## src/rtl/alu_pkg.sv

```systemverilog
// alu_pkg: shared opcodes, FSM state type and flag layout for alu_seq.
// Imported by alu_seq and alu_mul_iter.
package alu_pkg;

    // Legacy 3-bit opcodes keep their values, zero-extended to 4 bits
    localparam logic [3:0] OP_HLT = 4'h0;
    localparam logic [3:0] OP_SKZ = 4'h1;
    localparam logic [3:0] OP_ADD = 4'h2;
    localparam logic [3:0] OP_AND = 4'h3;
    localparam logic [3:0] OP_XOR = 4'h4;
    localparam logic [3:0] OP_LDA = 4'h5;
    localparam logic [3:0] OP_STA = 4'h6;
    localparam logic [3:0] OP_JMP = 4'h7;
    localparam logic [3:0] OP_SUB = 4'h8;
    localparam logic [3:0] OP_OR  = 4'h9;
    localparam logic [3:0] OP_SHL = 4'hA;
    localparam logic [3:0] OP_SHR = 4'hB;
    localparam logic [3:0] OP_ROL = 4'hC;
    localparam logic [3:0] OP_ROR = 4'hD;
    localparam logic [3:0] OP_MUL = 4'hE;
    localparam logic [3:0] OP_CMP = 4'hF;

    typedef enum logic {
        ST_IDLE = 1'b0,
        ST_MUL  = 1'b1
    } state_t;

    localparam int FLG_ZERO  = 0;
    localparam int FLG_CARRY = 1;
    localparam int FLG_NEG   = 2;
    localparam int FLG_OVF   = 3;
    localparam int FLG_W     = 4;

    function automatic logic [FLG_W-1:0] mk_flags(
        input logic z,
        input logic c,
        input logic n,
        input logic v
    );
        logic [FLG_W-1:0] f;
        f            = '0;
        f[FLG_ZERO]  = z;
        f[FLG_CARRY] = c;
        f[FLG_NEG]   = n;
        f[FLG_OVF]   = v;
        return f;
    endfunction

endpackage

```

## src/rtl/alu_mul_iter.sv

```systemverilog
// alu_mul_iter: unsigned shift-add multiplier, one multiplier bit per step,
// LSB first. Ports: clk, rst (async high), load (capture operands),
// step (one iteration), mcand/mplier operands, prod_next (product after
// the current step), done (this step is the last of WIDTH).
module alu_mul_iter
    import alu_pkg::*;
#(
    parameter int WIDTH = 8
) (
    input  logic               clk,
    input  logic               rst,
    input  logic               load,
    input  logic               step,
    input  logic [WIDTH-1:0]   mcand,
    input  logic [WIDTH-1:0]   mplier,
    output logic [2*WIDTH-1:0] prod_next,
    output logic               done
);

    localparam int CW = $clog2(WIDTH + 1);

    logic [2*WIDTH-1:0] prod_q, prod_d;
    logic [WIDTH-1:0]   mcand_q, mcand_d;
    logic [CW-1:0]      count_q, count_d;
    logic [WIDTH:0]     sum;

    // Upper half accumulates; lower half holds the unconsumed multiplier
    // bits and shifts right as product bits settle into it.
    always_comb begin
        sum = {1'b0, prod_q[2*WIDTH-1:WIDTH]}
            + (prod_q[0] ? {1'b0, mcand_q} : '0);
        prod_next = {sum, prod_q[WIDTH-1:1]};
    end

    always_comb begin
        prod_d  = prod_q;
        mcand_d = mcand_q;
        count_d = count_q;
        done    = 1'b0;
        if (load) begin
            prod_d  = {{WIDTH{1'b0}}, mplier};
            mcand_d = mcand;
            count_d = '0;
        end else if (step) begin
            prod_d  = prod_next;
            count_d = count_q + CW'(1);
            done    = (count_q == CW'(WIDTH - 1));
        end
    end

    always_ff @(posedge clk or posedge rst) begin
        if (rst) begin
            prod_q  <= '0;
            mcand_q <= '0;
            count_q <= '0;
        end else begin
            prod_q  <= prod_d;
            mcand_q <= mcand_d;
            count_q <= count_d;
        end
    end

endmodule

```

## src/rtl/alu_seq.sv

```systemverilog
// alu_seq: sequential ALU with registered result/flags and start/busy/done.
// Ports: clk, rst (async high), alu_enable, op_code, data, accum in;
// alu_out, zero, carry, neg, ovf, acc_zero, busy, done out.
module alu_seq
    import alu_pkg::*;
#(
    parameter int WIDTH = 8
) (
    input  logic             clk,
    input  logic             rst,
    input  logic             alu_enable,
    input  logic [3:0]       op_code,
    input  logic [WIDTH-1:0] data,
    input  logic [WIDTH-1:0] accum,
    output logic [WIDTH-1:0] alu_out,
    output logic             zero,
    output logic             carry,
    output logic             neg,
    output logic             ovf,
    output logic             acc_zero,
    output logic             busy,
    output logic             done
);

    localparam int MSB = WIDTH - 1;

    state_t             state_q, state_d;
    logic [WIDTH-1:0]   alu_out_q, alu_out_d;
    logic [FLG_W-1:0]   flags_q, flags_d;
    logic               done_q, done_d;

    logic               mul_load;
    logic               mul_step;
    logic               mul_done;
    logic [2*WIDTH-1:0] mul_prod;

    logic [WIDTH:0]     add_w;
    logic [WIDTH:0]     sub_w;
    logic [WIDTH-1:0]   res;
    logic               res_c;
    logic               res_v;

    alu_mul_iter #(
        .WIDTH(WIDTH)
    ) u_mul (
        .clk       (clk),
        .rst       (rst),
        .load      (mul_load),
        .step      (mul_step),
        .mcand     (accum),
        .mplier    (data),
        .prod_next (mul_prod),
        .done      (mul_done)
    );

    // Single-cycle datapath
    always_comb begin
        add_w = {1'b0, accum} + {1'b0, data};
        sub_w = {1'b0, accum} - {1'b0, data};
        res   = accum;
        res_c = 1'b0;
        res_v = 1'b0;
        case (op_code)
            OP_ADD: begin
                res   = add_w[MSB:0];
                res_c = add_w[WIDTH];
                res_v = (accum[MSB] == data[MSB])
                     && (add_w[MSB] != accum[MSB]);
            end
            OP_SUB, OP_CMP: begin
                // Bit WIDTH of the extended difference is the borrow
                res   = sub_w[MSB:0];
                res_c = sub_w[WIDTH];
                res_v = (accum[MSB] != data[MSB])
                     && (sub_w[MSB] != accum[MSB]);
            end
            OP_AND: res = accum & data;
            OP_XOR: res = accum ^ data;
            OP_OR:  res = accum | data;
            OP_LDA: res = data;
            OP_SHL: begin
                res   = {accum[MSB-1:0], 1'b0};
                res_c = accum[MSB];
            end
            OP_SHR: begin
                res   = {1'b0, accum[MSB:1]};
                res_c = accum[0];
            end
            OP_ROL: begin
                res   = {accum[MSB-1:0], accum[MSB]};
                res_c = accum[MSB];
            end
            OP_ROR: begin
                res   = {accum[0], accum[MSB:1]};
                res_c = accum[0];
            end
            default: res = accum;
        endcase
    end

    // FSM next state and result/flag capture
    always_comb begin
        state_d   = state_q;
        alu_out_d = alu_out_q;
        flags_d   = flags_q;
        done_d    = 1'b0;
        mul_load  = 1'b0;
        mul_step  = 1'b0;
        case (state_q)
            ST_IDLE: begin
                if (alu_enable) begin
                    if (op_code == OP_MUL) begin
                        mul_load = 1'b1;
                        state_d  = ST_MUL;
                    end else begin
                        // CMP only sets flags
                        if (op_code != OP_CMP) begin
                            alu_out_d = res;
                        end
                        flags_d = mk_flags(res == '0, res_c,
                                           res[MSB], res_v);
                        done_d  = 1'b1;
                    end
                end
            end
            ST_MUL: begin
                mul_step = 1'b1;
                if (mul_done) begin
                    alu_out_d = mul_prod[MSB:0];
                    flags_d   = mk_flags(
                        mul_prod[MSB:0] == '0,
                        |mul_prod[2*WIDTH-1:WIDTH],
                        mul_prod[MSB],
                        1'b0);
                    done_d    = 1'b1;
                    state_d   = ST_IDLE;
                end
            end
            default: state_d = ST_IDLE;
        endcase
    end

    always_ff @(posedge clk or posedge rst) begin
        if (rst) begin
            state_q   <= ST_IDLE;
            alu_out_q <= '0;
            flags_q   <= '0;
            done_q    <= 1'b0;
        end else begin
            state_q   <= state_d;
            alu_out_q <= alu_out_d;
            flags_q   <= flags_d;
            done_q    <= done_d;
        end
    end

    assign alu_out  = alu_out_q;
    assign zero     = flags_q[FLG_ZERO];
    assign carry    = flags_q[FLG_CARRY];
    assign neg      = flags_q[FLG_NEG];
    assign ovf      = flags_q[FLG_OVF];
    assign busy     = (state_q == ST_MUL);
    assign done     = done_q;
    assign acc_zero = (accum == '0);

endmodule
```

## config.mk

```make
export PLATFORM = asap7
export DESIGN_NAME = alu_seq
export DESIGN_NICKNAME = d
export VERILOG_FILES = /design/src/rtl/alu_pkg.sv /design/src/rtl/alu_mul_iter.sv /design/src/rtl/alu_seq.sv
export SDC_FILE = /design/constraint.sdc
export NUM_CORES = 1
export LEC_CHECK = 0
export BUFFER_PORTS_ARGS = -buffer_cell BUFx2_ASAP7_75t_R
export CAP_MARGIN = 5
export CORE_MARGIN = 2.5
export CORE_UTILIZATION = 61
export CORNER = TC
export DETAILED_ROUTE_END_ITERATION = 12
export PLACE_DENSITY = 0.83
export SYNTH_ARGS = -nofsm -noshare
export SYNTH_HDL_FRONTEND = slang
export SYNTH_SLANG_ARGS = --single-unit
```

## constraint.sdc

```tcl
# times in ps, capacitances in fF
create_clock -name clk -period 700 [get_ports clk]
set_input_delay 70 -clock clk [delete_from_list [all_inputs] [get_ports clk]]
set_output_delay 70 -clock clk [all_outputs]
set_load 5 [all_outputs]
```

Word level (Yosys, flattened, before mapping) --
Index checks and enable logic that the tools add are counted.
Cells by class: $add $sub $neg 4, multiply operators 0, div/mod/pow operators 0, magnitude comparators 0, eq/ne operators 22, shift-type cells 0, mux-type cells 29, bitwise logic cells 4, reductions and logical operators 12
Operators with widths (count):
- $pmux W8 S10 | 1
- $mux W8 | 5
- $eq A4 B4 Y1 const B | 8
- $mux W16 | 2
- $logic_not A8 Y1 | 3
- $mux W4 | 5
- $pmux W8 S2 | 1
- $eq A4 B3 Y1 const B | 3
- $mux W1 | 10
- $add A8 B8 Y9 | 1
- $add A8 B9 Y9 | 1
- $sub A8 B8 Y9 | 1
- $and A8 B8 Y8 | 1
- $eq A4 B2 Y1 const B | 2
- $or A8 B8 Y8 | 1
- $pmux W4 S2 | 1
- $reduce_or A8 Y1 | 1
- $xor A8 B8 Y8 | 1
- $ne A2 B2 Y1 const B | 3
- $pmux W1 S2 | 3
- $reduce_or A2 Y1 | 3
- $add A4 B1 Y4 const B | 1
- $ne A4 B4 Y1 const B | 1
- $pmux W1 S4 | 1
- other kinds (8) | 11
Word-level totals: flip-flop bits (word level) 42, latch bits 0, RAM bits 0, ROM bits 0, bits of input ports 23, output and inout port bits 15, word-level logic and storage cells 78, memories kept 0

Depth between registers and ports, before layout --
depth after elaboration 7, mapped depth 16, gate-level depth less buffers 14

Modules after synthesis --
From an unflattened synthesis, not the netlist that was laid out.
Unflattened totals: cells, all modules 531, area, all modules 65.129 um2
Modules (own cells, without submodules):
- alu_seq | instances 1, cells each 313, area an instance 35.663 um2, seq. area each 5.307 um2
- alu_mul_iter | instances 1, cells each 218, area an instance 29.466 um2, seq. area each 10.614 um2

Worst setup path after synthesis --
OpenSTA, ideal clock, no wires.
path type register to register, start register u_mul.prod_q[0], end register flags_q[1], arrival time 501.0 ps, data required time 681.0 ps, path slack 180.0 ps, cell stages (with the launch flop) 17, clock period less this slack 520.0 ps, cells stage by stage DFFASRHQNx1 BUFx2 BUFx2 OR3x1 INVx1 FAx1 FAx1 INVx1 FAx1 INVx1 OA21x2 OR3x1 AO32x1 OA211x2 OAI21x1 OA21x2 OA31x2
Between the ends: word-level cells in the longest chain between the ends 5
Ends and longest elaborated chain:
- from (decl) | RTL line alu_mul_iter.sv:22 | logic [2*WIDTH-1:0] prod_q, prod_d;
- from (signal assigned) | RTL line alu_mul_iter.sv:57 | prod_q <= prod_d;
- $mux W8 | RTL line alu_mul_iter.sv:31 | + (prod_q[0] ? {1'b0, mcand_q} : '0);
- $add A8 B9 Y9 | RTL line alu_mul_iter.sv:31
- $reduce_or A8 Y1 | RTL line alu_seq.sv:132 | |mul_prod[2*WIDTH-1:WIDTH],
- $mux W4 | RTL line alu_seq.sv:128 | if (mul_done) begin
- $pmux W4 S2 | RTL line alu_seq.sv:109 | case (state_q)
- to (signal assigned) | RTL line alu_seq.sv:152 | flags_q <= flags_d;
- to (decl) | RTL line alu_seq.sv:29 | logic [FLG_W-1:0] flags_q, flags_d;
No other way between the ends. The select of a mux whose other input is x is not followed. A chain may end at the register's enable or synchronous reset.

Worst setup path after layout --
Ends and elaborated chain as after synthesis.

==> qor.csv <==
stage,metric,value,unit
routing,drtIter0Drc,234,
floorplan,die_x,14.9,um
sta,clock.fmax,1810,MHz
logic_synthesis,synth_area_leader_cell,DFFASRHQNx1,
floorplan,rows,35,
clock_tree,clk_latency,59,ps
sta,period_needed,553,ps
place,dpl.cell_count,593,
routing,wire_per_inst,2.24,um
place,dpl_cell_area,63.6,um2
sta,finalSetupViolCount,0,
floorplan,dieArea,222,um2
worst_setup_path,crit_start,u_mul.prod_q[0]$_DFFE_PP0P_,
global_route,grt_max_degree,43,
finish,stdcell_area,64.5,um2
sta,tns,0,ps
logic_synthesis,synthCells,478,
worst_setup_path,ff2ff_path_depth,14,
clock_tree,clockBufferDepth,2,
place,dp_hpwl,1030,um
routing,antenna_left,0,
sta,skew,6.70,ps
clock_tree,clk_pin_slew,45,ps
worst_setup_path,crit_required,744,ps
power_and_ir_drop,power.total,0.414,mW
clock_tree,cts_setup_buffers,0,
clock_tree,numCtsBuffers,5,
finish,nets,559,
routing,via_per_inst,8.04,
logic_synthesis,synthTopCellsByArea,"DFFASRHQNx1 27%, AO221x1 7.1%, AO21x1 5.1%, XNOR2x2 5.1%, AND3x1 4.4%",
finish,fin_cells,601,
sta,rsz0062_at_grt,no,
floorplan,initial_core_util,64.6,%
job,max_cap_viol_count,0,
power_and_ir_drop,ir_drop,2.28,mV
routing,wl,1350,um
sta,setup_ws,147,ps
clock_tree,postCtsHoldBufs,0,
clock_tree,cts_resized,0,
logic_synthesis,ys_ff_latch,42,
sta,drv_slew,0,
worst_setup_path,r2r-end,flags_q[1]$_DFFE_PP0P_,
worst_setup_path,setup.worst_path.start_class,register,
logic_synthesis,synth.top_cell.area_share,26.5,%
finish,diodes,0,
sta,slew_headroom,24.6,%
outcome,status,finished clean,
sta,hold_viol_final,0,
routing,drcViolationCount,0,
logic_synthesis,ys_seq_area_share,26.5,%
finish,final_core_util,69.4,%
place,pre_cts_ws,160,ps
worst_setup_path,reg2reg_slack,147,ps
worst_setup_path,cp-endpoint,flags_q[1]$_DFFE_PP0P_,
sta,tightest_slew,241,ps
routing,vias,4835,
worst_setup_path,path_max_fanout,21,
worst_setup_path,criticalPathCategory,register to register,
power_and_ir_drop,leakagePower,43.0,nW
floorplan,dieHeight,14.9,um
power_and_ir_drop,power_density,6410,nW/um2
global_route,grt_first_pass_wirelength,2120,um
clock_tree,cts_root_buf,BUFx2,
global_route,first_global_vias,4278,
routing,drt_pass1_iterations,4,
place,port_buffers,37,
worst_setup_path,end_kind,register,
floorplan,io_pins,38,
logic_synthesis,yosysUniqueCellTypes,42,
logic_synthesis,netlist_area,60.0,um2
finish,drive_above_1_share,31.3,%
clock_tree,cts_tree,done,
clock_tree,clock-sinks,42,
min_path,hold_path.class,input pin to register,
logic_synthesis,ys.flop_type,DFFASRHQNx1,
logic_synthesis,async_flop_share,100,%
logic_synthesis,ys.warnings.count,1,
global_route,grt_usage,6.97,%
worst_setup_path,reg2reg_from,u_mul.prod_q[0]$_DFFE_PP0P_,
global_route,grt-ovfl-total,0,
finish,area_growth,7.54,%
place,place_congestion,0.598,
sta,holdWs,40.1,ps
worst_setup_path,critical_path_arrival,597,ps
logic_synthesis,syn_area_per_cell,0.125,um2
clock_tree,htreeDepth,2,
floorplan,core_area,92.9,um2
sta,finalCritPeriodShare,79.0,%
placed cells by master (no fill, tap or decap), drive strengths merged, types with 2 or more instances in the layout:
cell type,Yosys,routed
AOI21,3,3
XNOR2,19,19
FA,6,6
NAND2,27,27
AND2,19,19
AO22,10,10
OR2,10,10
OR4,10,10
NOR2,11,11
INV,63,65
AO21,35,35
AO222,3,3
AND4,9,9
XOR2,7,7
OA211,18,18
BUF,35,44
DFFASRHQN,42,42
MAJ,9,9
AOI22,3,3
AO32,7,7
AND3,31,31
OA21,25,25
OAI21,12,12
AOI221,2,2
AO221,29,29
OR5,6,6
AO31,2,2
TIEHI,1,42
OR3,18,18
layer usage:
layer	routed length [um]	global-route usage (%)
M2	471	16.6
M5	34	1.42
M4	189	2.23
M7	0	0
M3	651	13.6
M6	0	0
where the power goes:
group	internal, mW	total [mW]	switching (mW)
logic	0.115	0.229	0.114
clock network	0.00988	0.0369	0.0270
registers	0.111	0.148	0.0373
total	0.235	0.414	0.178
layout make-up:
class / instances / area, um2
Clock inverter: 3 / 0.496
Sequential cell: 42 / 15.9
Tap cell: 70 / 2.04
Inverter: 63 / 2.81
Clock buffer: 5 / 0.365
Fill cell: 534 / 28.4
Timing Repair Buffer: 39 / 2.87
Tie cell: 42 / 1.84
Multi-Input combinational cell: 337 / 38.1
Yosys cell counts (2+ instances only):
master,n
OAI21x1,12
OR2x2,10
MAJx2,9
FAx1,6
BUFx6f,6
INVx1,60
AO221x1,29
XNOR2x2,19
AO32x1,7
INVx2,2
DFFASRHQNx1,42
OR3x1,18
OR5x1,6
OA211x2,18
AND2x2,18
AO22x1,10
AO21x1,35
OR4x1,10
AND4x1,9
OA21x2,25
BUFx2,27
AOI21x1,3
AOI221x1,2
AO222x2,3
NAND2x1,27
AO31x2,2
NOR2x1,11
XOR2x2,7
AND3x1,30
AOI22x1,3
logic make-up (layout without fill, tap and decap cells):
group           count (synthesis)  in the layout  share of synthesized area [%]
compound gates                153            153                           30.7
flops                          42             42                           26.5
buf+inv                        98            110                           9.77
xor+xnor                       26             26                           6.95
simple gates                  143            143                           21.9
other cells                     1             42                         0.0729
fa+ha+maj                      15             15                           4.01
worst min path at each step:
stage	cells after the start	start	slack [ps]	to
detailed placement	1	flags_q[3]$_DFFE_PP0P_	58	flags_q[3]$_DFFE_PP0P_
floorplan	1	flags_q[3]$_DFFE_PP0P_	55	flags_q[3]$_DFFE_PP0P_
global placement	1	flags_q[3]$_DFFE_PP0P_	57	flags_q[3]$_DFFE_PP0P_
CTS	2	data[4]	40	u_mul.prod_q[4]$_DFFE_PP0P_
global route	2	data[4]	38	u_mul.prod_q[4]$_DFFE_PP0P_
finish	2	data[4]	40	u_mul.prod_q[4]$_DFFE_PP0P_
critical path: stages (launching register included):
cell,delay (ps)
DFFASRHQNx1,122
OR3x1,48
INVx1,18
FAx1,31
FAx1,31
INVx1,30
FAx1,38
INVx1,26
OA21x2,29
OR3x1,31
AO32x1,33
OA211x2,38
OAI21x1,11
OA21x2,25
OA31x2,26
registers in the layout (all words and copies together), names as in the netlist:
register	flops
u_mul.prod_q	16
alu_out	8
u_mul.mcand_q	8
flags_q	4
u_mul.count_q	4
busy	1
done	1
No activity file was read; power rests on OpenSTA's default activity.
